--- config.mk ---
export PLATFORM = asap7
export DESIGN_NAME = mux_nto1_scan
export DESIGN_NICKNAME = d
export VERILOG_FILES = /design/src/rtl/mux_nto1_scan_pkg.sv /design/src/rtl/mux_nto1_scan_ptr.sv /design/src/rtl/mux_nto1_scan.sv
export SDC_FILE = /design/constraint.sdc
export NUM_CORES = 1
export LEC_CHECK = 0
export ABC_CLOCK_PERIOD_IN_PS = 620
export BUFFER_PORTS_ARGS = -buffer_cell BUFx2_ASAP7_75t_R
export CORE_ASPECT_RATIO = 0.7
export CORE_MARGIN = 2.5
export CORE_UTILIZATION = 47
export CORNER = TC
export CTS_CLUSTER_SIZE = 30
export DETAILED_ROUTE_END_ITERATION = 8
export GPL_TIMING_DRIVEN = 0
export PLACE_DENSITY = 0.73
export RECOVER_POWER = 25
export SYNTH_ARGS = -nofsm -noshare
export SYNTH_HDL_FRONTEND = slang
export SYNTH_SLANG_ARGS = --single-unit
--- constraint.sdc ---
# times in ps, capacitances in fF
create_clock -name clk -period 620 [get_ports clk]
set_input_delay 93 -clock clk [delete_from_list [all_inputs] [get_ports clk]]
set_output_delay 93 -clock clk [all_outputs]
set_load 5 [all_outputs]
--- src/rtl/mux_nto1_scan_pkg.sv ---
// rtl/mux_nto1_scan_pkg.sv - shared types and channel-search helpers for mux_nto1_scan
package mux_nto1_scan_pkg;

    // Search helpers cover up to 64 channels; idx is wide enough for any of them.
    localparam int MAX_CH = 64;

    typedef enum logic [1:0] {
        ST_IDLE,
        ST_DIRECT,
        ST_SCAN
    } state_e;

    typedef struct packed {
        logic       found;
        logic [5:0] idx;
        logic       wrapped;
    } next_bit_t;

    function automatic int sel_width(input int n_ch);
        return $clog2(n_ch);
    endfunction

    // First set bit strictly after ptr, circularly over n_ch channels.
    // Passing ptr = n_ch-1 yields the lowest set bit.
    function automatic next_bit_t next_set_bit(input logic [MAX_CH-1:0] mask,
                                               input int n_ch, input int ptr);
        next_bit_t r;
        int        c;
        r = '0;
        for (int i = 1; i <= MAX_CH; i++) begin
            c = ptr + i;
            if (c >= n_ch) c = c - n_ch;
            if (i <= n_ch && !r.found && mask[c[5:0]]) begin
                r.found   = 1'b1;
                r.idx     = c[5:0];
                r.wrapped = (c <= ptr);
            end
        end
        return r;
    endfunction

endpackage

--- src/rtl/mux_nto1_scan_ptr.sv ---
// rtl/mux_nto1_scan_ptr.sv - combinational next/lowest enabled-channel finder
module mux_nto1_scan_ptr
    import mux_nto1_scan_pkg::*;
#(
    parameter int N_CH  = 8,
    parameter int SEL_W = sel_width(N_CH)
) (
    input  logic [N_CH-1:0]  ch_mask,
    input  logic [SEL_W-1:0] ptr,
    output logic             any_set,
    output logic [SEL_W-1:0] next_idx,
    output logic             next_wraps,
    output logic [SEL_W-1:0] first_idx
);

    logic [MAX_CH-1:0] mask_ext;
    next_bit_t         nb;
    next_bit_t         fb;

    assign mask_ext = MAX_CH'(ch_mask);

    always_comb begin
        nb = next_set_bit(mask_ext, N_CH, int'(ptr));
        fb = next_set_bit(mask_ext, N_CH, N_CH - 1);
    end

    // The search from ptr visits every channel, ptr included, so found means mask != 0.
    assign any_set    = nb.found | fb.found;
    assign next_idx   = nb.idx[SEL_W-1:0];
    assign next_wraps = nb.wrapped & fb.wrapped;
    assign first_idx  = fb.idx[SEL_W-1:0];

endmodule

--- src/rtl/mux_nto1_scan.sv ---
// rtl/mux_nto1_scan.sv - registered N:1 mux with direct select and masked auto-scan
module mux_nto1_scan
    import mux_nto1_scan_pkg::*;
#(
    parameter int N_CH  = 8,
    parameter int W     = 1,
    parameter int SEL_W = sel_width(N_CH),
    parameter int DWELL = 1
) (
    input  logic              clk,
    input  logic              rst,
    input  logic [N_CH*W-1:0] in_bus,
    input  logic              en,
    input  logic              mode,
    input  logic [SEL_W-1:0]  sel,
    input  logic [N_CH-1:0]   ch_mask,
    output logic [W-1:0]      y,
    output logic [SEL_W-1:0]  y_ch,
    output logic              y_valid,
    output logic              frame_done
);

    localparam int CNT_W  = (DWELL > 1) ? $clog2(DWELL) : 1;
    localparam int N_SLOT = 2 ** SEL_W;

    state_e             state_q, state_d;
    logic [SEL_W-1:0]   ptr_q, ptr_d;
    logic [CNT_W-1:0]   cnt_q, cnt_d;
    logic               armed_q, armed_d;
    logic [W-1:0]       y_q, y_d;
    logic [SEL_W-1:0]   y_ch_q, y_ch_d;
    logic               y_valid_q, y_valid_d;
    logic               frame_done_q, frame_done_d;

    logic               any_set;
    logic [SEL_W-1:0]   next_idx;
    logic               next_wraps;
    logic [SEL_W-1:0]   first_idx;
    logic [W-1:0]       ch_data [N_SLOT];

    // Slots past N_CH read as zero so an out-of-range select yields y=0.
    for (genvar c = 0; c < N_SLOT; c++) begin : g_slot
        if (c < N_CH) begin : g_real
            assign ch_data[c] = in_bus[c*W +: W];
        end else begin : g_pad
            assign ch_data[c] = '0;
        end
    end

    mux_nto1_scan_ptr #(
        .N_CH  (N_CH),
        .SEL_W (SEL_W)
    ) u_ptr (
        .ch_mask    (ch_mask),
        .ptr        (ptr_q),
        .any_set    (any_set),
        .next_idx   (next_idx),
        .next_wraps (next_wraps),
        .first_idx  (first_idx)
    );

    always_comb begin
        state_d      = !en ? ST_IDLE : (mode ? ST_SCAN : ST_DIRECT);
        ptr_d        = ptr_q;
        cnt_d        = cnt_q;
        armed_d      = armed_q;
        y_d          = y_q;
        y_ch_d       = y_ch_q;
        y_valid_d    = 1'b0;
        frame_done_d = 1'b0;
        case (state_d)
            ST_DIRECT: begin
                y_d       = ch_data[sel];
                y_ch_d    = sel;
                y_valid_d = (int'(sel) < N_CH);
            end
            ST_SCAN: begin
                // armed_q clears while the mask is empty, forcing a fresh entry later.
                if (state_q != ST_SCAN || !armed_q) begin
                    cnt_d = '0;
                    if (any_set) begin
                        ptr_d   = first_idx;
                        armed_d = 1'b1;
                    end
                end else if (!any_set) begin
                    armed_d = 1'b0;
                end else if (!ch_mask[ptr_q]) begin
                    ptr_d        = next_idx;
                    cnt_d        = '0;
                    frame_done_d = next_wraps;
                end else begin
                    y_d       = ch_data[ptr_q];
                    y_ch_d    = ptr_q;
                    y_valid_d = 1'b1;
                    if (cnt_q == CNT_W'(DWELL - 1)) begin
                        cnt_d        = '0;
                        ptr_d        = next_idx;
                        frame_done_d = next_wraps;
                    end else begin
                        cnt_d = cnt_q + CNT_W'(1);
                    end
                end
            end
            default: ;
        endcase
    end

    always_ff @(posedge clk or posedge rst) begin
        if (rst) begin
            state_q      <= ST_IDLE;
            ptr_q        <= '0;
            cnt_q        <= '0;
            armed_q      <= 1'b0;
            y_q          <= '0;
            y_ch_q       <= '0;
            y_valid_q    <= 1'b0;
            frame_done_q <= 1'b0;
        end else begin
            state_q      <= state_d;
            ptr_q        <= ptr_d;
            cnt_q        <= cnt_d;
            armed_q      <= armed_d;
            y_q          <= y_d;
            y_ch_q       <= y_ch_d;
            y_valid_q    <= y_valid_d;
            frame_done_q <= frame_done_d;
        end
    end

    assign y          = y_q;
    assign y_ch       = y_ch_q;
    assign y_valid    = y_valid_q;
    assign frame_done = frame_done_q;

endmodule
==> results.md <==
* Syn avg cell area at 0.113 um^2
* Fin crit share at 63.0%
* Synth top area share at 17.8%
* CTS Sinks at 12
* Main combinational cell family by area after synthesis: compound AO/OA/AOI/OAI gates
* Cts repair resizes at 0
* R2r worst-path depth at 10
* WL final at 601 um
* Number of nets in the layout at 291
* Final setup violation count at 0
* F_max at 2560 MHz
* Inst Count DP at 307
* Post-synth cell types at 41
* Peak supply drop at 2.94 mV
* Area leader, netlist: DFFASRHQNx1
* Layout area overhead at 15.9%
* Total GRT Usage at 4.61%
* Synthesis warning total at 1
* Post-synthesis simple-gate area fraction at 32.6%
* Share of layout cells above drive strength 1 at 40.4%
* Worst min path class: reg -> reg
* Sequential area share after synthesis at 17.8%
* Crit path DAT at 429 ps
* Critical Path Start Type: register
* Fin util at 57.0%
* Pwr Density at 8590 nW/um^2
* Clock-pin slew on the worst setup and hold paths at 23 ps
* Vias in the first global route at 1941
* Initial core utilization at 49.2%
* Routed len/inst at 1.93 um
* Wire length on M2 at 239 um
* Max stage delay on crit path at 70 ps
* Synth Register Bits at 12
* Worst path required time at 658 ps
* Setup crit end: ptr_q[1]
* Pin count of the biggest net entering global routing at 13
* Detailed placement HPWL at 509 um
* Most common cell after layout, fill and taps aside: BUFx2
* Post-route ant nets at 0
* RSZ-0062 raised after global routing: no
* Reg area at 4.55 um^2
* Die area at 154 um^2
* CTS root buffer: BUFx2
* GP Congestion at 0.565
* DRC errors left at 0
* Clock share of power at 7.0%
* Cts bufs inserted at 3
* RR Endpoint: ptr_q[1]
* Clk buf depth at 2
* Hold_buf cts at 0
* Routed length on M4 at 101 um
* # fillers at 296
* Highest-count cells in the layout ignoring fill and taps: BUFx2, INVx1, NAND2x1
* Die W at 13.8 um
* Compound-cell area share of the yosys netlist at 33.6%
* Number of core rows at 22
* XOR/XNOR Fraction of Synth Area at 4.39%
* Share of synthesized registers carrying an async set or reset at 100%
* R2R Setup Slk at 229 ps
* Critical Path Start: ptr_q[1]
* Postcts setup bufs at 0
* Pleak at 21.7 nW
* Slew headroom at 69.3%
* Endpoint class of the critical path: register
* Syn Inst Count at 226
* Clock skew at 3.22 ps
* Adder-cell share of the synthesized area at 0%
* Finished layout cell area at 29.6 um^2
* Crit-path cells: BUFx12f, BUFx12f, AND2x4, AO21x2, AOI22x1, AND4x2, AND2x4, AOI211x1, OA211x2, OR3x1
* Final setup TNS at 0 ps
* Worst-Skew Late Latency at 42 ps
* Final Critical Period at 391 ps
* Initial DRC count at 43
* Part of the power in registers at 10.6%
* Non-Filler Instances at 311
* Least-Margin Pin Slew at 98.1 ps
* Comb power frac at 82.4%
* Final Hold Vio Count at 0
* Multi-input logic area at 18.1 um^2
* Via density at 7.09
* Status: complete, no violations
* Dpl cell area at 29.2 um^2
* Vias after detailed routing at 2206
* Critical path class: reg -> reg
* Slew Limit Fails at 0
* Switching power total at 0.118 mW
* CTS tree: built
* M3 WL at 241 um
* RR Startpoint: ptr_q[1]
* Antenna diodes at 0
* Global-route wire length before repair at 959 um
* Die height at 11.2 um
* # IOs at 29
* H-tree depth at 1
* Max stage delay cell, worst path: DFFASRHQNx1
* Mapped Area at 25.5 um^2
* Switch share at 46.2%
* Main synth FF type: DFFASRHQNx1
* Max FO, Critical Path at 10
* Int Pwr at 0.137 mW
* Max-cap violation count at 0
* Setup ws final at 229 ps
* Port Buffers at 26
* Pre-CTS setup slack at 217 ps
* Drt first pass iters at 2
* Grt total ovfl at 0
* Top cells by area, synth: DFFASRHQNx1, OA211x2, NAND2x1
* CORE AREA at 52.0 um^2
## per-stage QoR
| stage | hold WS, ps | total power, mW |
|---|---|---|
| CTS | 57.5 | 0.253 |
| global placement | 58.3 | 0.235 |
| detailed placement | 58.5 | 0.235 |
| global route | 60.4 | 0.263 |
| finish | 58.5 | 0.254 |
| floorplan | 56.0 | 0.212 |
## flip-flops by register name, indices dropped and copies added, names as in the netlist
signal,cells
armed_q,1
y,1
y_ch,3
state_q,2
frame_done,1
y_valid,1
ptr_q,3
## power by group through the flow
stage,Sequential (mW),Combinational [mW],Clock [mW]
finish,0.0269,0.209,0.0179
global route,0.0271,0.217,0.0185
CTS,0.0269,0.208,0.0178
detailed placement,0.0274,0.208,0
global placement,0.0273,0.207,0
floorplan,0.0271,0.185,0
## cell families after synthesis
group	after synthesis
other	1
XOR/XNOR	7
buffers and inverters	44
flip-flops	12
AND/OR/NAND/NOR	89
AO/OA/AOI/OAI	73
## Yosys cell counts (2+ instances only)
master	instances
AND2x2	12
OR4x1	3
NAND2x1	27
BUFx3	3
XNOR2x2	5
DFFASRHQNx1	12
BUFx4f	2
BUFx12f	2
OA211x2	22
BUFx2	4
AND2x4	3
INVx1	30
AND4x1	9
OAI21x1	6
AOI21x1	4
XOR2x2	2
OR3x2	4
AO21x1	17
AO211x2	2
OR3x1	14
OA21x2	8
NOR2x1	5
AOI211x1	4
AND3x1	7
AO32x1	3
## per-layer routing
metal  global-route usage (%)  vias up  part of all wire [%]
M2                       10.9     1159                    40
M1                          -      873                     -
M4                       2.70       17                    17
M3                       7.82      157                    40
M5                       1.04        0                   3.0
M7                          0        -                     0
M6                          0        0                     0
## worst min path at each step
stage / startpoint / to / slack (ps) / depth (start not counted)
2_1_floorplan: y_ch[1] / y_ch[1] / 56 / 1
3_3_place_gp: y_ch[0] / y_ch[0] / 58 / 1
3_5_place_dp: y_ch[1] / y_ch[1] / 58 / 1
6_report: y_ch[1] / y_ch[1] / 58 / 1
4_1_cts: y_ch[1] / y_ch[1] / 58 / 1
5_1_grt: y_ch[1] / y_ch[1] / 60 / 1
## cell type report
| cell class | count | share of cell area, % |
|---|---|---|
| Multi-Input combinational cell | 169 | 61.0 |
| Sequential cell | 12 | 15.4 |
| Tie cell | 12 | 1.77 |
| Buffer | 12 | 4.93 |
| Tap cell | 44 | 4.33 |
| Clock buffer | 4 | 1.33 |
| Timing Repair Buffer | 26 | 6.40 |
| Inverter | 32 | 4.88 |
## critical path, delay by kind of cell, from the launching register on
kind                   cells  cell delay (ps)
and+or+nand+nor            4              121
buffers and inverters      2               50
AOI/OAI and AO/OA          4              138
DFF                        1               70
Power figures use the tool's default switching activity.
